Note: the PDK is modified. The flow below ran on IHP SG13G2 with a modified .lib file, in which the cells' delays, pin capacitances and power were randomly rescaled. The results are therefore not those of the original IHP SG13G2. The other PDK files (.lef, .gds, wire RC) are unchanged.

**config.mk**
```make
export PLATFORM = ihp-sg13g2
export DESIGN_NAME = softmax_seq_flat
export DESIGN_NICKNAME = d
export VERILOG_FILES = /design/src/rtl/softmax_seq_if.sv /design/src/rtl/softmax_seq.sv /design/src/flat_wrapper.sv
export SDC_FILE = /design/constraint.sdc
export NUM_CORES = 1
export LEC_CHECK = 0
export ABC_AREA = 0
export BUFFER_PORTS_ARGS = -buffer_cell sg13g2_buf_2
export CELL_PAD_IN_SITES_DETAIL_PLACEMENT = 1
export CELL_PAD_IN_SITES_GLOBAL_PLACEMENT = 2
export CORE_MARGIN = 30
export CORE_UTILIZATION = 40
export CTS_CLUSTER_SIZE = 5
export DETAILED_ROUTE_END_ITERATION = 12
export LIB_FILES = /design/modified/sg13g2_stdcell_typ_1p20V_25C.lib
export PLACE_DENSITY_LB_ADDON = 0.1
export SYNTH_ARGS = -nofsm -noshare
export SYNTH_HDL_FRONTEND = slang
export SYNTH_SLANG_ARGS = --single-unit
```
**constraint.sdc**
```tcl
create_clock -name clk -period 4.85 [get_ports clk]
set_input_delay 0.7275 -clock clk [delete_from_list [all_inputs] [get_ports clk]]
set_output_delay 0.7275 -clock clk [all_outputs]
set_load 0.01 [all_outputs]
```
**src/rtl/softmax_seq_if.sv**
```systemverilog
// Handshake bundle for softmax_seq: a score vector in, a weight vector out.
interface softmax_seq_if #(
    parameter int unsigned N  = 4,
    parameter int unsigned DW = 16
);
    logic                 in_valid;
    logic                 in_ready;
    logic signed [DW-1:0] scores [N];
    logic                 out_valid;
    logic                 out_ready;
    logic signed [DW-1:0] weights [N];

    modport master (
        output in_valid, scores, out_ready,
        input  in_ready, out_valid, weights
    );

    modport slave (
        input  in_valid, scores, out_ready,
        output in_ready, out_valid, weights
    );
endinterface

```
**src/rtl/softmax_seq.sv**
```systemverilog
// Sequential Q8.8 softmax: max search, piecewise exp2, restoring divide, N elements each.
// Define SOFTMAX_LOG2E_EN to scale d by ~log2(e) so the weights approximate e^-d instead of 2^-d.
module softmax_seq #(
    parameter int unsigned N  = 4,
    parameter int unsigned DW = 16
) (
    input logic          clk,
    input logic          rst,
    softmax_seq_if.slave bus
);
    localparam int unsigned SW = DW + $clog2(N);
    localparam int unsigned IW = (N > 1) ? $clog2(N) : 1;
`ifdef SOFTMAX_LOG2E_EN
    localparam int unsigned XW = DW + 2;
`else
    localparam int unsigned XW = DW + 1;
`endif

    typedef enum logic [2:0] {StIdle, StMax, StExp, StDiv, StDone} state_e;

    state_e               state_q;
    logic signed [DW-1:0] s_q [N];
    logic signed [DW-1:0] m_q;
    logic [8:0]           e_q [N];
    logic [SW-1:0]        sum_q;
    logic [IW-1:0]        idx_q;
    logic [3:0]           step_q;
    logic [SW-1:0]        rem_q;
    logic [15:0]          dvd_q;
    logic signed [DW-1:0] w_q [N];
    logic                 in_ready_q;
    logic                 out_valid_q;

    logic [DW:0]    d;
    logic [XW-1:0]  x;
    logic [XW-9:0]  di;
    logic [7:0]     df;
    logic [8:0]     e_cur;
    logic [SW-1:0]  rem_cur;
    logic [15:0]    dvd_cur;
    logic [SW:0]    trial;
    logic [SW-1:0]  rem_nxt;
    logic [15:0]    dvd_nxt;

    // Exponent of the current element; m >= s always, so d is non-negative.
    always_comb begin
        d = {m_q[DW-1], m_q} - {s_q[idx_q][DW-1], s_q[idx_q]};
`ifdef SOFTMAX_LOG2E_EN
        x = XW'(d) + (XW'(d) >> 1) - (XW'(d) >> 4);
`else
        x = d;
`endif
        di = x[XW-1:8];
        df = x[7:0];
        e_cur = 9'd0;
        if (di < (XW-8)'(9)) begin
            e_cur = (9'd256 - {2'b00, df[7:1]}) >> di[3:0];
        end
    end

    // One restoring-divide step. The dividend is e<<8 (17 bits); bit 16 seeds the remainder
    // since sum >= 256 means that quotient bit is always zero.
    always_comb begin
        rem_cur = rem_q;
        dvd_cur = dvd_q;
        if (step_q == 4'd0) begin
            rem_cur = SW'(e_q[idx_q][8]);
            dvd_cur = {e_q[idx_q][7:0], 8'h00};
        end
        trial   = {rem_cur, dvd_cur[15]};
        rem_nxt = trial[SW-1:0];
        dvd_nxt = {dvd_cur[14:0], 1'b0};
        if (trial >= {1'b0, sum_q}) begin
            rem_nxt = SW'(trial - {1'b0, sum_q});
            dvd_nxt[0] = 1'b1;
        end
    end

    always_ff @(posedge clk) begin
        if (rst) begin
            state_q     <= StIdle;
            in_ready_q  <= 1'b1;
            out_valid_q <= 1'b0;
            m_q         <= '0;
            sum_q       <= '0;
            idx_q       <= '0;
            step_q      <= '0;
            rem_q       <= '0;
            dvd_q       <= '0;
            for (int i = 0; i < N; i++) begin
                s_q[i] <= '0;
                e_q[i] <= '0;
                w_q[i] <= '0;
            end
        end else begin
            unique case (state_q)
                StIdle: begin
                    if (bus.in_valid && in_ready_q) begin
                        s_q        <= bus.scores;
                        in_ready_q <= 1'b0;
                        idx_q      <= '0;
                        state_q    <= StMax;
                    end
                end
                StMax: begin
                    if (idx_q == '0 || s_q[idx_q] > m_q) m_q <= s_q[idx_q];
                    if (idx_q == IW'(N - 1)) begin
                        idx_q   <= '0;
                        state_q <= StExp;
                    end else begin
                        idx_q <= idx_q + IW'(1);
                    end
                end
                StExp: begin
                    e_q[idx_q] <= e_cur;
                    sum_q      <= (idx_q == '0) ? SW'(e_cur) : sum_q + SW'(e_cur);
                    if (idx_q == IW'(N - 1)) begin
                        idx_q   <= '0;
                        step_q  <= '0;
                        state_q <= StDiv;
                    end else begin
                        idx_q <= idx_q + IW'(1);
                    end
                end
                StDiv: begin
                    rem_q  <= rem_nxt;
                    dvd_q  <= dvd_nxt;
                    step_q <= step_q + 4'd1;
                    if (step_q == 4'd15) begin
                        w_q[idx_q] <= DW'(dvd_nxt[8:0]);
                        if (idx_q == IW'(N - 1)) begin
                            out_valid_q <= 1'b1;
                            state_q     <= StDone;
                        end else begin
                            idx_q <= idx_q + IW'(1);
                        end
                    end
                end
                StDone: begin
                    if (bus.out_ready) begin
                        out_valid_q <= 1'b0;
                        in_ready_q  <= 1'b1;
                        state_q     <= StIdle;
                    end
                end
                default: state_q <= StIdle;
            endcase
        end
    end

    assign bus.in_ready  = in_ready_q;
    assign bus.out_valid = out_valid_q;
    assign bus.weights   = w_q;
endmodule

```
**src/flat_wrapper.sv**
```systemverilog
// flat-port wrapper written by rule: the top's interface ports become plain ports
module softmax_seq_flat 
#(
    parameter int unsigned N  = 4,
    parameter int unsigned DW = 16
)
  (clk, rst, bus_in_valid, bus_scores, bus_out_ready, bus_in_ready, bus_out_valid, bus_weights);
  softmax_seq_if #(.N(N), .DW(DW)) bus_i ();
  input logic clk;
  input logic rst;
  input wire logic [$bits(bus_i.in_valid)-1:0] bus_in_valid;
  input wire logic [$bits(bus_i.scores)-1:0] bus_scores;
  input wire logic [$bits(bus_i.out_ready)-1:0] bus_out_ready;
  output wire logic [$bits(bus_i.in_ready)-1:0] bus_in_ready;
  output wire logic [$bits(bus_i.out_valid)-1:0] bus_out_valid;
  output wire logic [$bits(bus_i.weights)-1:0] bus_weights;
  assign bus_i.in_valid = bus_in_valid;
  assign bus_i.scores = {>>{bus_scores}};
  assign bus_i.out_ready = bus_out_ready;
  assign bus_in_ready = bus_i.in_ready;
  assign bus_out_valid = bus_i.out_valid;
  assign bus_weights = {>>{bus_i.weights}};
  softmax_seq #(.N(N), .DW(DW)) u_core (.clk(clk), .rst(rst), .bus(bus_i));
endmodule
```
**ihp-sg13g2_excerpts/config.mk**
```make
# From ihp-sg13g2/config.mk (excerpt)
# A value set with ?= is a default, which the design's own settings replace.
export DONT_USE_CELLS += \
sg13g2_lgcp_1 \
sg13g2_sighold \
sg13g2_slgcp_1 \
sg13g2_dfrbp_2
export CORE_MARGIN ?= 17.5
export PLACE_DENSITY ?= 0.65
export MIN_ROUTING_LAYER    ?= Metal2
export MAX_ROUTING_LAYER    ?= Metal5
```
**ihp-sg13g2_excerpts/tech.lef**
```lef
# From ihp-sg13g2/lef/sg13g2_tech.lef (excerpt)
LAYER Metal2
  TYPE ROUTING ;
  DIRECTION VERTICAL ;
  PITCH 0.48 ;
  WIDTH 0.20 ;
END Metal2
LAYER Metal3
  TYPE ROUTING ;
  DIRECTION HORIZONTAL ;
  PITCH 0.42 ;
  WIDTH 0.20 ;
END Metal3
LAYER Metal4
  TYPE ROUTING ;
  DIRECTION VERTICAL ;
  PITCH 0.48 ;
  WIDTH 0.20 ;
END Metal4
LAYER Metal5
  TYPE ROUTING ;
  DIRECTION HORIZONTAL ;
  PITCH 0.42 ;
  WIDTH 0.20 ;
END Metal5
# From ihp-sg13g2/lef/sg13g2_stdcell.lef (excerpt)
SITE CoreSite
  CLASS CORE ;
  SIZE 0.48 BY 3.78 ;
END CoreSite
```
**ihp-sg13g2_excerpts/setRC.tcl**
```tcl
# From ihp-sg13g2/setRC.tcl (excerpt)
# kohm/um and pF/um, for estimates until the routed wires are extracted.
set_layer_rc -layer Metal2 -resistance 2.53519E-03 -capacitance 1.69121E-04
set_layer_rc -layer Metal3 -resistance 1.54329E-03 -capacitance 1.82832E-04
set_layer_rc -layer Metal4 -resistance 6.31424E-04 -capacitance 1.66454E-04
set_layer_rc -layer Metal5 -resistance 6.84051E-04 -capacitance 8.57431E-05
set_wire_rc -signal -resistance 2.07259E-03 -capacitance 1.73072E-04
set_wire_rc -clock -resistance 2.48603E-03 -capacitance 1.44812E-04
```
**ihp-sg13g2_excerpts/modified/cells.lib**
```liberty
/* modified .lib: these are not the original PDK's values */
/* Excerpt of the modified library that the flow read. Cells: for some kinds of gate, the type with
   the most total area after synthesis (run 1). It also covers part of the worst setup path after
   synthesis (run 1). Some of that path's arcs have their delay table, with only the index points
   near the path's slews and loads. Of an arc's conditions, only those that set its delay on the
   path are kept. Further tables are examples, with their first few index points only. Everything
   else is left out. */
/* /design/modified/sg13g2_stdcell_typ_1p20V_25C.lib (modified) */
library (sg13g2_stdcell_typ_1p20V_25C) {
  delay_model : table_lookup;
  capacitive_load_unit (1,pf);
  leakage_power_unit : "1pW";
  time_unit : "1ns";
  voltage_unit : "1V";
  nom_voltage : 1.2;
  power_lut_template (POWER_7x7ds1) {
    variable_1 : input_transition_time;
    variable_2 : total_output_net_capacitance;
  }
  lu_table_template (TIMING_DELAY_7x7ds1) {
    variable_1 : input_net_transition;
    variable_2 : total_output_net_capacitance;
  }
  power_lut_template (passive_POWER_7x1ds1) {
    variable_1 : input_transition_time;
  }
  cell (sg13g2_a21oi_1) {
    area : 9.072;
    cell_leakage_power : 73.2653;
    pin (Y) {
      direction : "output";
      function : "!((A1*A2)+B1)";
      internal_power () {
        related_pin : "B1";
        rise_power (POWER_7x7ds1) {
          index_1 ("0.0186, 0.0966");
          index_2 ("0.001, 0.0234");
          values ( \
            "0.0030426, 0.00364966", \
            "0.00296195, 0.00331201" \
          );
        }
      }
    }
    pin (A1) {
      direction : "input";
      capacitance : 0.00301392;
    }
    pin (A2) {
      direction : "input";
      capacitance : 0.00304949;
    }
    pin (B1) {
      direction : "input";
      capacitance : 0.00287829;
    }
  }
  cell (sg13g2_a221oi_1) {
    area : 14.5152;
    pin (Y) {
      direction : "output";
      function : "!((A1*A2)+(B1*B2)+C1)";
      timing () {
        related_pin : "A1";
        timing_sense : negative_unate;
        timing_type : combinational;
        when : "(A2 * B1 * !B2 * !C1)";
        cell_rise (TIMING_DELAY_7x7ds1) {
          index_1 ("0.0186, 0.0966");
          index_2 ("0.001, 0.0234");
          values ( \
            "0.136691, 0.393408", \
            "0.172975, 0.432384" \
          );
        }
      }
    }
    pin (A1) {
      direction : "input";
      capacitance : 0.00296655;
    }
    pin (A2) {
      direction : "input";
      capacitance : 0.00300247;
    }
    pin (B1) {
      direction : "input";
      capacitance : 0.00292453;
    }
    pin (B2) {
      direction : "input";
      capacitance : 0.00302059;
    }
    pin (C1) {
      direction : "input";
      capacitance : 0.0028559;
    }
  }
  cell (sg13g2_and2_1) {
    area : 9.072;
    cell_leakage_power : 126.601;
    pin (X) {
      direction : "output";
      function : "(A*B)";
    }
    pin (A) {
      direction : "input";
      capacitance : 0.0020849;
    }
    pin (B) {
      direction : "input";
      capacitance : 0.00207962;
    }
  }
  cell (sg13g2_and3_2) {
    area : 12.7008;
    pin (X) {
      direction : "output";
      function : "(A*B*C)";
      timing () {
        related_pin : "C";
        timing_sense : positive_unate;
        timing_type : combinational;
        cell_rise (TIMING_DELAY_7x7ds1) {
          index_1 ("0.0186, 0.0966");
          index_2 ("0.001, 0.0468");
          values ( \
            "0.125011, 0.213921", \
            "0.155033, 0.24422" \
          );
        }
      }
    }
    pin (A) {
      direction : "input";
      capacitance : 0.00209466;
    }
    pin (B) {
      direction : "input";
      capacitance : 0.00206965;
    }
    pin (C) {
      direction : "input";
      capacitance : 0.00207283;
    }
  }
  cell (sg13g2_buf_1) {
    area : 7.2576;
    cell_leakage_power : 102.595;
    pin (X) {
      direction : "output";
      function : "A";
    }
    pin (A) {
      direction : "input";
      capacitance : 0.00156174;
    }
  }
  cell (sg13g2_buf_8) {
    area : 23.5872;
    pin (X) {
      direction : "output";
      function : "A";
      timing () {
        related_pin : "A";
        timing_sense : positive_unate;
        timing_type : combinational;
        cell_rise (TIMING_DELAY_7x7ds1) {
          index_1 ("0.0186, 0.0966");
          index_2 ("0.001, 0.1872");
          values ( \
            "0.0558704, 0.128711", \
            "0.0936785, 0.167695" \
          );
        }
      }
    }
    pin (A) {
      direction : "input";
      capacitance : 0.00591039;
    }
  }
  cell (sg13g2_dfrbpq_1) {
    area : 48.9888;
    cell_leakage_power : 331.835;
    pin (Q) {
      direction : "output";
      function : "IQ";
      timing () {
        related_pin : "CLK";
        timing_sense : non_unate;
        timing_type : rising_edge;
        cell_rise (TIMING_DELAY_7x7ds1) {
          index_1 ("0.0186, 0.0966, 0.174");
          index_2 ("0.001, 0.0234");
          values ( \
            "0.117234, 0.166167", \
            "0.145412, 0.194776", \
            "0.164664, 0.213938" \
          );
        }
      }
    }
    pin (CLK) {
      direction : "input";
      capacitance : 0.00199417;
      internal_power () {
        rise_power (passive_POWER_7x1ds1) {
          index_1 ("0.0186, 0.0966, 0.174");
          values ( \
            "0.0113782, 0.0109803, 0.0110075" \
          );
        }
      }
    }
    pin (D) {
      direction : "input";
      capacitance : 0.00102213;
    }
    pin (RESET_B) {
      direction : "input";
      capacitance : 0.0036624;
    }
    ff (IQ,IQN) {
      clear : "RESET_B'";
      clocked_on : "CLK";
      next_state : "D";
    }
  }
  cell (sg13g2_inv_1) {
    area : 5.4432;
    cell_leakage_power : 59.223;
    pin (Y) {
      direction : "output";
      function : "!(A)";
      timing () {
        related_pin : "A";
        timing_sense : negative_unate;
        timing_type : combinational;
        cell_rise (TIMING_DELAY_7x7ds1) {
          index_1 ("0.0186, 0.0966");
          index_2 ("0.001, 0.0234");
          values ( \
            "0.0269398, 0.111215", \
            "0.0521818, 0.166866" \
          );
        }
      }
    }
    pin (A) {
      direction : "input";
      capacitance : 0.00235131;
    }
  }
  cell (sg13g2_mux4_1) {
    area : 38.1024;
    cell_leakage_power : 311.533;
    pin (X) {
      direction : "output";
      function : "(A0*(!S0*!S1))+(A1*(S0*!S1))+(A2*(!S0*S1))+(A3*(S0*S1))";
      timing () {
        related_pin : "S0";
        timing_sense : negative_unate;
        timing_type : combinational;
        when : "(A2 * !A3 * S1)";
        cell_fall (TIMING_DELAY_7x7ds1) {
          index_1 ("0.0186, 0.0966, 0.174");
          index_2 ("0.001, 0.0234, 0.039");
          values ( \
            "0.14223, 0.201319, 0.230684", \
            "0.171132, 0.230119, 0.259562", \
            "0.18957, 0.248492, 0.277616" \
          );
        }
      }
    }
    pin (A0) {
      direction : "input";
      capacitance : 0.00230939;
    }
    pin (A1) {
      direction : "input";
      capacitance : 0.00229058;
    }
    pin (A2) {
      direction : "input";
      capacitance : 0.00230827;
    }
    pin (A3) {
      direction : "input";
      capacitance : 0.00235953;
    }
    pin (S0) {
      direction : "input";
      capacitance : 0.00684649;
    }
    pin (S1) {
      direction : "input";
      capacitance : 0.00416498;
    }
  }
  cell (sg13g2_nand2_1) {
    area : 7.2576;
    cell_leakage_power : 38.9979;
    pin (Y) {
      direction : "output";
      function : "!(A*B)";
      internal_power () {
        related_pin : "B";
        rise_power (POWER_7x7ds1) {
          index_1 ("0.0186, 0.0966, 0.174");
          index_2 ("0.001, 0.0234");
          values ( \
            "0.00283886, 0.00305358", \
            "0.00261685, 0.00285547", \
            "0.00278616, 0.00276572" \
          );
        }
      }
    }
    pin (A) {
      direction : "input";
      capacitance : 0.00251076;
    }
    pin (B) {
      direction : "input";
      capacitance : 0.00259096;
    }
  }
  cell (sg13g2_nand2b_2) {
    area : 14.5152;
    pin (Y) {
      direction : "output";
      function : "!(!A_N*B)";
      timing () {
        related_pin : "A_N";
        timing_sense : positive_unate;
        timing_type : combinational;
        cell_fall (TIMING_DELAY_7x7ds1) {
          index_1 ("0.0186, 0.0966, 0.174");
          index_2 ("0.001, 0.0468");
          values ( \
            "0.0875821, 0.195762", \
            "0.127282, 0.235696", \
            "0.154481, 0.264229" \
          );
        }
      }
    }
    pin (A_N) {
      direction : "input";
      capacitance : 0.00191372;
    }
    pin (B) {
      direction : "input";
      capacitance : 0.00488562;
    }
  }
  cell (sg13g2_nor2_1) {
    area : 7.2576;
    cell_leakage_power : 56.388;
    pin (Y) {
      direction : "output";
      function : "!(A+B)";
    }
    pin (A) {
      direction : "input";
      capacitance : 0.00231092;
    }
    pin (B) {
      direction : "input";
      capacitance : 0.00221849;
    }
  }
  cell (sg13g2_nor3_2) {
    area : 16.3296;
    pin (Y) {
      direction : "output";
      function : "!(A+B+C)";
      timing () {
        related_pin : "A";
        timing_sense : negative_unate;
        timing_type : combinational;
        cell_rise (TIMING_DELAY_7x7ds1) {
          index_1 ("0.0186, 0.0966, 0.174");
          index_2 ("0.001, 0.0468");
          values ( \
            "0.0865773, 0.340396", \
            "0.117664, 0.37432", \
            "0.136121, 0.401274" \
          );
        }
      }
    }
    pin (A) {
      direction : "input";
      capacitance : 0.00437736;
    }
    pin (B) {
      direction : "input";
      capacitance : 0.00437137;
    }
    pin (C) {
      direction : "input";
      capacitance : 0.00423461;
    }
  }
  cell (sg13g2_o21ai_1) {
    area : 9.072;
    cell_leakage_power : 92.4472;
    pin (Y) {
      direction : "output";
      function : "!((A1+A2)*B1)";
      timing () {
        related_pin : "A2";
        timing_sense : negative_unate;
        timing_type : combinational;
        cell_fall (TIMING_DELAY_7x7ds1) {
          index_1 ("0.0966, 0.174, 0.3294");
          index_2 ("0.001, 0.0234, 0.039");
          values ( \
            "0.0813353, 0.219363, 0.303884", \
            "0.0978527, 0.256948, 0.345475", \
            "0.117392, 0.317472, 0.416658" \
          );
        }
      }
    }
    pin (A1) {
      direction : "input";
      capacitance : 0.00246123;
    }
    pin (A2) {
      direction : "input";
      capacitance : 0.00243864;
    }
    pin (B1) {
      direction : "input";
      capacitance : 0.00234303;
    }
  }
  cell (sg13g2_or2_1) {
    area : 9.072;
    cell_leakage_power : 64.3412;
    pin (X) {
      direction : "output";
      function : "(A+B)";
    }
    pin (A) {
      direction : "input";
      capacitance : 0.00165406;
    }
    pin (B) {
      direction : "input";
      capacitance : 0.00153907;
    }
  }
  cell (sg13g2_or3_1) {
    area : 12.7008;
    pin (X) {
      direction : "output";
      function : "(A+B+C)";
      timing () {
        related_pin : "B";
        timing_sense : positive_unate;
        timing_type : combinational;
        cell_fall (TIMING_DELAY_7x7ds1) {
          index_1 ("0.0186, 0.0966, 0.174");
          index_2 ("0.001, 0.0234");
          values ( \
            "0.135793, 0.21528", \
            "0.165648, 0.245419", \
            "0.187799, 0.269246" \
          );
        }
      }
    }
    pin (A) {
      direction : "input";
      capacitance : 0.00173813;
    }
    pin (B) {
      direction : "input";
      capacitance : 0.00169351;
    }
    pin (C) {
      direction : "input";
      capacitance : 0.00161006;
    }
  }
  cell (sg13g2_tiehi) {
    area : 7.2576;
    cell_leakage_power : 56.9048;
    pin (L_HI) {
      direction : "output";
      function : "1";
    }
  }
  cell (sg13g2_xnor2_1) {
    area : 14.5152;
    cell_leakage_power : 190.872;
    pin (Y) {
      direction : "output";
      function : "!(A^B)";
      timing () {
        related_pin : "A";
        timing_sense : non_unate;
        timing_type : combinational;
        cell_rise (TIMING_DELAY_7x7ds1) {
          index_1 ("0.0186, 0.0966, 0.174");
          index_2 ("0.001, 0.0234, 0.039");
          values ( \
            "0.0707149, 0.24234, 0.359251", \
            "0.106519, 0.284158, 0.401543", \
            "0.128761, 0.320277, 0.438676" \
          );
        }
      }
    }
    pin (A) {
      direction : "input";
      capacitance : 0.00567801;
    }
    pin (B) {
      direction : "input";
      capacitance : 0.00513919;
    }
  }
}
```
(results with the modified .lib)
# Yosys cells after proc, flatten, opt, wreduce, memory -nomap -nowiden
# Memories as Yosys holds them, arrays and structs flattened. A register that Yosys moved wholly into a read port is not among the register bits.
# Cells that the tools add are included.
# Widths: inputs -> output; s select.
[classes] addsub=6 n_lt_le_gt_ge=5 eq_ne=13 shifts=1 mux=43 bitwise=1 reduce_logical=20
[ops] op="$bwmux 64" n=1
[ops] op="$mux 16" n=4
[ops] op="$mux 18" n=3
[ops] op="$bmux 16 s2" n=1
[ops] op="$demux 16 s2" n=1
[ops] op="$ge 19x18->1" n=1
[ops] op="$add 18x9->18" n=1
[ops] op="$mux 3" n=6
[ops] op="$mux 9" n=2
[ops] op="$sub 18x18->18" n=1
[ops] op="$sub 16x16->17" n=1
[ops] op="$gt 16x16->1" n=1
[ops] op="$pmux 3 s5" n=1
[ops] op="$mux 2" n=7
[ops] op="$mux 1" n=12
[ops] op="$ne 2x1->1 const B" n=5
[ops] op="$lt 9x4->1 const B" n=1
[ops] op="$reduce_or 9->1" n=1
[ops] op="$shr 9x4->9" n=1
[ops] op="$sub 9x7->9 const A" n=1
[ops] op="$pmux 4 s2" n=1
[ops] op="$reduce_and 2->1" n=4
[ops] op="$reduce_and 4->1" n=2
[ops] op="$eq 3x2->1 const B" n=2
[ops] op="other kinds (23)" n=28
[totals] ff_bits=207 ramBits=36 inputBits=68 out_inout_bits=66 wordCells=107 mem_count=1
[mem_list] memory="u_core.e_q" depth=4 word_bits=9 read_ports=1 rd_clocked_by_memory_dff=1 wr=4 line="softmax_seq.sv:24" rtl="logic [8:0] e_q [N];"

# Longest topological paths before layout
# Gate-level depths: netlist (run 1).
[depth] depth_word=10 depth_mapped=28 depth_no_buf=18

# Worst setup path after synthesis (run 1)
# OpenSTA, ideal clock, no wires.
[synth_timing] path_kind="register to register" startpoint="register u_core.idx_q[0]" endpoint="register u_core.sum_q[15]" setup_time_ps=92 arrival_ps=3463 t_required_ps=4758 setup_slack_ps=1295 path_stages_with_launch=28 n_path_buf=9 synth_period_minus_slack_ps=3555 cell_sequence="dfrbpq_1 > buf_16 > mux4_1 > buf_8 > nand2b_2 > buf_8 > o21ai_1 > buf_4 > a221oi_1 > buf_8 > a221oi_1 > o21ai_1 > a21o_1 > buf_8 > a221oi_1 > buf_8 > and3_2 > a22oi_1 > nand2b_2 > a21oi_2 > a21o_2 > buf_8 > a221oi_1 > nor3_2 > o21ai_1 > buf_4 > or3_1 > a21oi_2"
[synth_via] elab_chain_len=10 word_cells_on_any_way=12 cone_classes="3 x add/sub; 1 x order compare; 1 x shift; 5 x mux; 1 x bitwise; 1 x reduce/logical"
[synth_lines] item="start, declared" line="softmax_seq.sv:26" rtl="logic [IW-1:0] idx_q;"
[synth_lines] item="start signal, assigned" line="softmax_seq.sv:111" rtl="idx_q <= idx_q + IW'(1);"
[synth_lines] item="start signal, assigned" line="softmax_seq.sv:122" rtl="idx_q <= idx_q + IW'(1);"
[synth_lines] item="start signal, assigned" line="softmax_seq.sv:135" rtl="idx_q <= idx_q + IW'(1);"
[synth_lines] item="$not 2->3 (implied by the code)" line="softmax_seq.sv:47" rtl="d = {m_q[DW-1], m_q} - {s_q[idx_q][DW-1], s_q[idx_q]};"
[synth_lines] item="$bmux 16 s2" line="softmax_seq.sv:47"
[synth_lines] item="$mux 16 (implied by the code) (2 in series)" line="softmax_seq.sv:47"
[synth_lines] item="$sub 16x16->17" line="softmax_seq.sv:47"
[synth_lines] item="$sub 9x7->9" line="softmax_seq.sv:57" rtl="e_cur = (9'd256 - {2'b00, df[7:1]}) >> di[3:0];"
[synth_lines] item="$shr 9x4->9" line="softmax_seq.sv:57"
[synth_lines] item="$mux 9" line="softmax_seq.sv:56" rtl="if (di < (XW-8)'(9)) begin"
[synth_lines] item="$add 18x9->18" line="softmax_seq.sv:116" rtl="sum_q <= (idx_q == '0) ? SW'(e_cur) : sum_q + SW'(e_cur);"
[synth_lines] item="$mux 18 *" line="softmax_seq.sv:116"
[synth_lines] item="end signal, assigned" line="softmax_seq.sv:116"
[synth_lines] item="end, declared" line="softmax_seq.sv:25" rtl="logic [SW-1:0] sum_q;"
# Every way passes the cells marked *; elsewhere a longest branch is shown, timed or not. The select of a mux whose other input is x is not followed.
# A chain may end at the register's enable or synchronous reset.

# Worst setup path in the final report (run 1)
# Ends and elaborated chain as after synthesis.

# Use of the excerpt's cells after synthesis (run 1)
[synth_cells_by_type] lib_cell="dfrbpq_1" n=217 total_area_um2=10630.6
[synth_cells_by_type] lib_cell="nand2_1" n=365 total_area_um2=2649.0
[synth_cells_by_type] lib_cell="a21oi_1" n=221 total_area_um2=2004.9
[synth_cells_by_type] lib_cell="buf_1" n=195 total_area_um2=1415.2
[synth_cells_by_type] lib_cell="nor2_1" n=147 total_area_um2=1066.9
[synth_cells_by_type] lib_cell="mux4_1" n=26 total_area_um2=990.7
[synth_cells_by_type] lib_cell="o21ai_1" n=96 total_area_um2=870.9
[synth_cells_by_type] lib_cell="buf_8" n=32 total_area_um2=754.8
[synth_cells_by_type] lib_cell="xnor2_1" n=38 total_area_um2=551.6
[synth_cells_by_type] lib_cell="a221oi_1" n=34 total_area_um2=493.5
[synth_cells_by_type] lib_cell="and2_1" n=25 total_area_um2=226.8
[synth_cells_by_type] lib_cell="inv_1" n=39 total_area_um2=212.3
[synth_cells_by_type] lib_cell="or2_1" n=12 total_area_um2=108.9
[synth_cells_by_type] lib_cell="or3_1" n=6 total_area_um2=76.2
[synth_cells_by_type] lib_cell="nand2b_2" n=5 total_area_um2=72.6
[synth_cells_by_type] lib_cell="nor3_2" n=3 total_area_um2=49.0
[synth_cells_by_type] lib_cell="and3_2" n=2 total_area_um2=25.4
[synth_cells_by_type] lib_cell="tiehi" n=1 total_area_um2=7.3
[synth_cells_by_type] lib_cell="other types (30)" n=403 total_area_um2=5159.1
[synth_cells_by_type] lib_cell="all cells" n=1867 total_area_um2=27365.6

# Worst setup path after synthesis (run 1), arc by arc
# OpenSTA, ideal clock, no wires.
[synth_path_start] path_kind="register to register" launch_clock_arrival_ns=0.0000
[synth_path_arcs] lib_cell="dfrbpq_1" pins="CLK -> Q" edge_in_out="rise -> rise" input_transition_ns=0.0000 load_pF=0.0120 arc_delay_ns=0.1344 t_out_ns=0.1344
[synth_path_arcs] lib_cell="buf_16" pins="A -> X" edge_in_out="rise -> rise" input_transition_ns=0.0444 load_pF=0.0531 arc_delay_ns=0.0788 t_out_ns=0.2132
[synth_path_arcs] lib_cell="mux4_1" pins="S0 -> X" edge_in_out="rise -> fall" input_transition_ns=0.0282 load_pF=0.0058 arc_delay_ns=0.1585 t_out_ns=0.3717
[synth_path_arcs] lib_cell="buf_8" pins="A -> X" edge_in_out="fall -> fall" input_transition_ns=0.0344 load_pF=0.0228 arc_delay_ns=0.0783 t_out_ns=0.4500
[synth_path_arcs] lib_cell="nand2b_2" pins="A_N -> Y" edge_in_out="fall -> fall" input_transition_ns=0.0247 load_pF=0.0058 arc_delay_ns=0.1020 t_out_ns=0.5520
[synth_path_arcs] lib_cell="buf_8" pins="A -> X" edge_in_out="fall -> fall" input_transition_ns=0.0352 load_pF=0.0128 arc_delay_ns=0.0751 t_out_ns=0.6271
[synth_path_arcs] lib_cell="o21ai_1" pins="A2 -> Y" edge_in_out="fall -> rise" input_transition_ns=0.0211 load_pF=0.0027 arc_delay_ns=0.0925 t_out_ns=0.7196
[synth_path_arcs] lib_cell="buf_4" pins="A -> X" edge_in_out="rise -> rise" input_transition_ns=0.0827 load_pF=0.0093 arc_delay_ns=0.1120 t_out_ns=0.8317
[synth_path_arcs] lib_cell="a221oi_1" pins="B2 -> Y" edge_in_out="rise -> fall" input_transition_ns=0.0297 load_pF=0.0084 arc_delay_ns=0.1097 t_out_ns=0.9414
[synth_path_arcs] lib_cell="buf_8" pins="A -> X" edge_in_out="fall -> fall" input_transition_ns=0.1242 load_pF=0.0343 arc_delay_ns=0.1211 t_out_ns=1.0625
[synth_path_arcs] lib_cell="a221oi_1" pins="A1 -> Y" edge_in_out="fall -> rise" input_transition_ns=0.0320 load_pF=0.0083 arc_delay_ns=0.2269 t_out_ns=1.2894
[synth_path_arcs] lib_cell="o21ai_1" pins="A1 -> Y" edge_in_out="rise -> fall" input_transition_ns=0.2215 load_pF=0.0052 arc_delay_ns=0.1562 t_out_ns=1.4456
[synth_path_arcs] lib_cell="[... 4 more ...]"
[synth_path_arcs] lib_cell="and3_2" pins="C -> X" edge_in_out="rise -> rise" input_transition_ns=0.0304 load_pF=0.0032 arc_delay_ns=0.1338 t_out_ns=2.1709
[synth_path_arcs] lib_cell="a22oi_1" pins="B1 -> Y" edge_in_out="rise -> fall" input_transition_ns=0.0342 load_pF=0.0096 arc_delay_ns=0.1037 t_out_ns=2.2746
[synth_path_arcs] lib_cell="nand2b_2" pins="A_N -> Y" edge_in_out="fall -> fall" input_transition_ns=0.1379 load_pF=0.0117 arc_delay_ns=0.1674 t_out_ns=2.4420
[synth_path_arcs] lib_cell="a21oi_2" pins="A1 -> Y" edge_in_out="fall -> rise" input_transition_ns=0.0684 load_pF=0.0050 arc_delay_ns=0.0903 t_out_ns=2.5323
[synth_path_arcs] lib_cell="a21o_2" pins="A1 -> X" edge_in_out="rise -> rise" input_transition_ns=0.0824 load_pF=0.0060 arc_delay_ns=0.1608 t_out_ns=2.6931
[synth_path_arcs] lib_cell="buf_8" pins="A -> X" edge_in_out="rise -> rise" input_transition_ns=0.0415 load_pF=0.0175 arc_delay_ns=0.0734 t_out_ns=2.7666
[synth_path_arcs] lib_cell="a221oi_1" pins="B2 -> Y" edge_in_out="rise -> fall" input_transition_ns=0.0234 load_pF=0.0044 arc_delay_ns=0.0848 t_out_ns=2.8514
[synth_path_arcs] lib_cell="nor3_2" pins="A -> Y" edge_in_out="fall -> rise" input_transition_ns=0.1008 load_pF=0.0129 arc_delay_ns=0.1853 t_out_ns=3.0367
[synth_path_arcs] lib_cell="o21ai_1" pins="A2 -> Y" edge_in_out="rise -> fall" input_transition_ns=0.1548 load_pF=0.0024 arc_delay_ns=0.1037 t_out_ns=3.1404
[synth_path_arcs] lib_cell="buf_4" pins="A -> X" edge_in_out="fall -> fall" input_transition_ns=0.0555 load_pF=0.0130 arc_delay_ns=0.0885 t_out_ns=3.2290
[synth_path_arcs] lib_cell="or3_1" pins="B -> X" edge_in_out="fall -> fall" input_transition_ns=0.0264 load_pF=0.0060 arc_delay_ns=0.1565 t_out_ns=3.3854
[synth_path_arcs] lib_cell="a21oi_2" pins="A2 -> Y" edge_in_out="fall -> rise" input_transition_ns=0.0462 load_pF=0.0010 arc_delay_ns=0.0778 t_out_ns=3.4633
[synth_path_end] arrival_ns=3.4633 t_required_ns=4.7578 setup_slack_ns=1.2946

(results with the modified .lib)
==> impl_metrics.tcl, run 1 <==
set metrics [dict create \
    status "finished clean" \
    placed_cell_area_sq_um 27800 \
    htree_levels 3 \
    min_period_ps 4430 \
    yosys-top-cells-count "365 x nand2_1, 221 x a21oi_1, 217 x dfrbpq_1, 195 x buf_1, 147 x nor2_1" \
    final_cell_area_sq_um 30500 \
    required_ps 5040 \
    power_report.internal_total_mw 6.22 \
    swShare 0.220 \
    drc 0 \
    fmax_mhz 226 \
    syn_inst 1867 \
    core-area_sq_um 68100 \
    seq_power_share 0.342 \
    numCtsBuffers 53 \
    min_period_over_period 0.914 \
    report.final.slew_viol_count 0 \
    grtUsageTotal 0.0782 \
    clk_latency_ps 300 \
    ir_drop_mv 7.52 \
    antenna_found_initial 0 \
    grt_max_degree 9 \
    yosysSeqAreaShare 0.388 \
    clock_power_share 0.350 \
    wire_per_inst_microns 28.6 \
    crit_path_end_kind "register" \
    pwr-share-comb 0.308 \
    cts_root_buf "buf_8" \
    clk_pin_slew_worst_paths_ps 20 \
    power_density_nw_per_um2 262 \
    die_area_sq_um 103000 \
    first_iter_violations 432 \
    cts.sinks 217 \
    drv_fanout 0 \
    max-slew-margin-rel 0.657 \
    yosys.area.top_type "dfrbpq_1" \
    die_w_microns 322 \
    dp_hpwl_microns 49500 \
    cts_buffer_depth 3 \
    gp_congestion 0.516 \
    finalClockSkew_ps 15.4 \
    area_growth_pct 11.4 \
    synth_top_area_share 0.388 \
    hold_path_class "register to register" \
    grt_overflow 0 \
    holdBufCountCts 0 \
    grt_first_pass_wirelength_microns 95800 \
    yosysWarnings 1 \
    syn_area_per_cell_sq_um 14.7 \
    synthTopCellsByArea "dfrbpq_1 39%, nand2_1 9.7%, a21oi_1 7.3%" \
    cap_violations 0 \
    num_vias 12700 \
    io_buffers 105 \
    fin_util 0.448 \
    path_max_fanout 8 \
    num_tap_cells 0 \
    yosysMostFrequentCell "nand2_1" \
    final_nets 2235 \
    via_per_inst 5.86 \
    synth-seq-cells 217 \
    critPathKind "register to register" \
    hold_viol_final 0 \
    postRouteAntennaNets 0 \
    rsz0062_at_grt "no" \
    arrival_ps 4620 \
    worst_r2r_path_depth 21 \
    setup_ws_ps 419 \
    final.setup.tns_ps 0 \
    leakagePower_nw 2170 \
    fin_cells 2170 \
    rows 69 \
    critPathLaunchType "register" \
    netSwitchingPower_mw 1.75 \
    setup_viol 0 \
    antenna_cells 0 \
    netlist_area_sq_um 27400 \
    num_io_pins 134 \
    drt_wl_total_microns 62200 \
    hold-path-cell-count 2 \
    tightestPinTransition_ps 861 \
    grt_pass1_vias 13800 \
    dr.pass1.iters 6 \
    ys.flop_type "dfrbpq_1" \
    start_util 0.402 \
    dp.cells 2084 \
    die_y_microns 322 \
    cts_tree "built" \
    dp_slack_ps 152 \
    ys_types 48 \
    drive_gt1_frac 0.106 \
]
area by class of cell:
type	count	area, sq um
clock buffer	58	2410
fill	4825	37600
inverter	45	267
multi-input combinational	1323	13200
sequential	217	10600
tie	245	1780
timing repair buffer	282	2260
through the flow:
step	hold slack, ps	power (mW)
floorplan	227	5.06
finish	246	7.98
detailed placement	241	5.05
CTS	247	7.86
global placement	239	5.03
global route	262	8.33
critical path, stage by stage (launching register included):
cell and delay [ps]:
dfrbpq_1 240, buf_1 240, buf_2 230, buf_1 200, mux4_1 250, xnor2_1 180, nor3_1 220, nand3b_1 140
a21o_1 240, nand3_1 70, nand3_1 170, nor2_1 140, nand2_1 190, a21oi_2 260, a221oi_1 200, a21oi_2 130
a21o_2 230, a221oi_1 140, nor3_2 230, o21ai_1 250, o21ai_1 240, a21oi_2 110
cells by family (layout without fill, tap and decap cells):
group,Yosys count,count (layout),share of synthesized area
buffers and inverters,325,385,0.131
other,2,245,0.000530
AO/OA/AOI/OAI,412,412,0.151
flip-flops,217,217,0.388
XOR/XNOR,58,58,0.0308
AND/OR/NAND/NOR,798,798,0.243
multiplexers,55,55,0.0556
repair_timing:
item / in CTS / in global routing
gates resized for setup: 0 / 4
setup endpoints to repair: 0 / 32
setup buffers: 0 / 28
per-layer routing:
layer	wire [microns]	vias to the layer above	global-route usage
Metal5	11	-	0
Metal2	31900	5846	0.181
Metal4	564	4	0
Metal1	-	6762	-
Metal3	29700	105	0.136
cells in the final DEF, fill, tap and decap left out, types with 4 or more instances in the layout:
master    instances
xor2_1           20
nor2b_1          21
tielo            28
nand3b_1         10
o21ai_1          96
a21oi_1         220
buf_1           166
nor3_1           40
buf_16           48
or2_1            12
mux4_1           26
a221oi_1         34
a22oi_1          27
and2_1           25
dfrbpq_1        217
nand4_1           8
nor4_2            4
nor2_1          147
nor2_2            6
nand2b_1         36
buf_2           116
nand2_1         365
nand3_1          69
nor4_1            8
buf_8            10
mux2_1           27
inv_1            39
or4_1             7
nor3_2            5
nand2b_2          5
a21o_1           19
nand2_2           4
tiehi           217
and3_1            6
xnor2_1          38
and4_1            5
or3_1             6
a21oi_2          15
power groups by stage:
stage          Clock [mW]  Combinational [mW]  Sequential (mW)
2_1_floorplan           0                2.36             2.70
3_3_place_gp            0                2.28             2.75
3_5_place_dp            0                2.31             2.75
4_1_cts              2.82                2.32             2.73
5_1_grt              2.89                2.70             2.74
6_report             2.79                2.45             2.73
state kept, by name, indices dropped and copies added (netlist names), named ones only:
name	cells
u_core.rem_q	18
u_core.bus.out_valid	1
u_core.bus.weights	36
u_core.m_q	16
u_core.idx_q	2
u_core.state_q	3
u_core.step_q	4
u_core.bus.in_ready	1
u_core.s_q	64
u_core.sum_q	18
u_core.dvd_q	16
u_core.e_q	36
final timing paths:
path	start	endpoint	slack [ps]
max	u_core.idx_q[0]	u_core.sum_q[15]	420
min	u_core.e_q[2][7]	u_core.e_q[2][7]	250
max reg2reg	u_core.idx_q[0]	u_core.sum_q[15]	420
min reg2reg	u_core.e_q[2][7]	u_core.e_q[2][7]	250
No activity file was read; power rests on OpenSTA's default activity.
==> run 2: changes to the inputs <==
CELL_PAD_IN_SITES_GLOBAL_PLACEMENT = 1   (was 2)
CORE_UTILIZATION = 48   (was 40)
(results with the modified .lib)
==> run 2 against run 1 <==
Net effect:
- first-iteration DRC count grew 47%
- count of clock-buffer cells in the layout is the same
- maximum frequency shrank 0.88%
- clock skew shrank 5.0 ps
- non-clock buffer count shrank 21
- sequential power is essentially flat
- global-route usage grew 0.91 points
- utilization grew 8.7 points
- sequential cell count is the same
- routed wire length shrank 3.3%
- clock power is essentially flat
- hold slack gained 3.8 ps
- critical path type unchanged
- largest cell class unchanged
==> impl_metrics.tcl, run 2 (same netlist as run 1, synthesis figures left out) <==
set metrics [dict create \
    status "finished clean" \
    power_density_nw_per_um2 259 \
    critPathTopFamily "compound AO/OA/AOI/OAI gates" \
    wl_metal2_microns 32000 \
    gp_congestion 0.517 \
    dp_slack_ps 39.2 \
    cts.sinks 217 \
    cp-endpoint "u_core.sum_q[15]" \
    tightestPinTransition_ps 784 \
    crit-reg2reg-capture "u_core.sum_q[15]" \
    num_tap_cells 0 \
    cts_buffer_depth 3 \
    critPathLaunchType "register" \
    htree_levels 3 \
    cap_violations 0 \
    swShare 0.217 \
    start_util 0.483 \
    max-slew-margin-rel 0.687 \
    crit_buf_inv 2 \
    die_area_sq_um 89300 \
    grt_max_degree 9 \
    worst_r2r_path_depth 18 \
    core-area_sq_um 56700 \
    min_period_over_period 0.922 \
    rows 63 \
    pwr-share-comb 0.298 \
    drive_gt1_frac 0.106 \
    holdBufCountCts 0 \
    metal4WireLength_microns 968 \
    clk_latency_ps 280 \
    grt_first_pass_wirelength_microns 94200 \
    clk_pin_slew_worst_paths_ps 20 \
    total_power_mw 7.85 \
    critPathKind "register to register" \
    worstPathCellList "buf_1 -> buf_2 -> mux4_1 -> xnor2_1 -> a22oi_1 -> a21oi_2 -> xor2_1 -> o21ai_1 -> a221oi_1 -> a21oi_2 -> nor3_1 -> a21oi_2 -> a21o_2 -> a221oi_1 -> nor3_2 -> o21ai_1 -> o21ai_1 -> a21oi_2" \
    hold_path_class "register to register" \
    clock_power_share 0.354 \
    metal3WireLength_microns 27200 \
    drv_fanout 0 \
    num_io_pins 134 \
    report.final.slew_viol_count 0 \
    first_iter_violations 636 \
    final_cell_mix "365 x nand2_1, 220 x a21oi_1, 217 x dfrbpq_1, 217 x tiehi, 149 x buf_1" \
    final_nets 2214 \
    numCtsBuffers 53 \
    drt_wl_total_microns 60100 \
    area_growth_pct 10.9 \
    postRouteAntennaNets 0 \
    die_w_microns 299 \
    netSwitchingPower_mw 1.70 \
    layout_commonest_cell "nand2_1" \
    crit_slowest_cell "xor2_1" \
    dr.pass1.iters 5 \
    ir_drop_mv 14.4 \
    io_buffers 105 \
    critPathMostFrequentCell "a21oi_2" \
    die_y_microns 299 \
    required_ps 5030 \
    arrival_ps 4660 \
    antenna_cells 0 \
    setup_ws_ps 379 \
    largest_register_ffs 64 \
    crit_path_end_kind "register" \
    dp_hpwl_microns 47800 \
    seq_power_share 0.347 \
    cts_root_buf "buf_8" \
    leakagePower_nw 1470 \
    num_vias 12900 \
    wire_per_inst_microns 28.0 \
    antenna_found_initial 0 \
    reg2reg_from "u_core.idx_q[0]" \
    cp_slowest_stage_delay_ps 450 \
    crit_path_start "u_core.idx_q[0]" \
    path_depth 18 \
    path_max_fanout 8 \
    largest_register "u_core.s_q" \
    cts_tree "built" \
    grtUsageTotal 0.0873 \
    finalClockSkew_ps 10.5 \
    setup_viol 0 \
    via_per_inst 6.01 \
    grt_overflow 0 \
    drc 0 \
    min_period_ps 4470 \
    hold_viol_final 0 \
    grt_pass1_vias 13800 \
    fmax_mhz 224 \
    power_report.internal_total_mw 6.15 \
    rrSetupSlack_ps 380 \
]
run 2: worst reg2reg max path, stage delays in order (launching register included):
cell      delay [ps]
dfrbpq_1         220
buf_1            220
buf_2            230
mux4_1           260
xnor2_1          300
a22oi_1          260
a21oi_2          200
xor2_1           450
o21ai_1          210
a221oi_1         380
a21oi_2          180
nor3_1           170
a21oi_2          130
a21o_2           250
a221oi_1         250
nor3_2           150
o21ai_1          270
o21ai_1          180
a21oi_2           90
run 2: power groups by stage:
| stage | Clock [mW] | Sequential, mW | Combinational [mW] |
|---|---|---|---|
| final | 2.78 | 2.73 | 2.34 |
| after global placement | 0 | 2.74 | 2.23 |
| after detailed placement | 0 | 2.75 | 2.28 |
| after floorplan | 0 | 2.70 | 2.36 |
| after CTS | 2.80 | 2.73 | 2.29 |
| after global routing | 2.88 | 2.74 | 2.57 |
run 2: cell type report:
type | count | area (sq um)
clock buffers | 58 | 2410
inverters | 45 | 267
flip-flops and latches | 217 | 10600
fillers | 3905 | 26400
tie cells | 245 | 1780
multi-input cells | 1323 | 13200
repair buffers | 261 | 2100
run 2: timing repair:
| item | 4_1_cts | 5_1_grt |
|---|---|---|
| setup buffers | 0 | 10 |
| hold endpoints to repair | 0 | 0 |
| gates resized for setup | 0 | 4 |
| endpoints found under the setup margin | 0 | 20 |
run 2: how the worst min path moves through the flow:
stage,startpoint,to,slack [ps],depth (start not counted)
6_report,u_core.e_q[2][5],u_core.e_q[2][5],250,2
5_1_grt,u_core.bus.weights[56],u_core.bus.weights[56],270,2
3_3_place_gp,u_core.e_q[1][7],u_core.e_q[1][7],240,2
4_1_cts,u_core.e_q[2][2],u_core.e_q[2][2],250,2
3_5_place_dp,u_core.e_q[2][2],u_core.e_q[2][2],240,2
2_1_floorplan,u_core.e_q[1][0],u_core.e_q[1][0],230,2
run 2: per-layer routing:
metal	share of wire	global-route usage
Metal2	0.53	0.214
Metal3	0.45	0.142
Metal4	0.016	0.000286
Metal5	0.000067	0
run 2: per-stage QoR:
stage	std cells	utilization	setup TNS, ps	hold slack, ps	cell area, sq um
after global placement	2081	0.491	0	238	27800
final	2149	0.535	0	249	30300
after global routing	2149	0.535	-29.9	269	30300
after floorplan	2110	-	0	227	29100
after CTS	2139	0.533	0	249	30200
after detailed placement	2081	0.491	0	244	27800
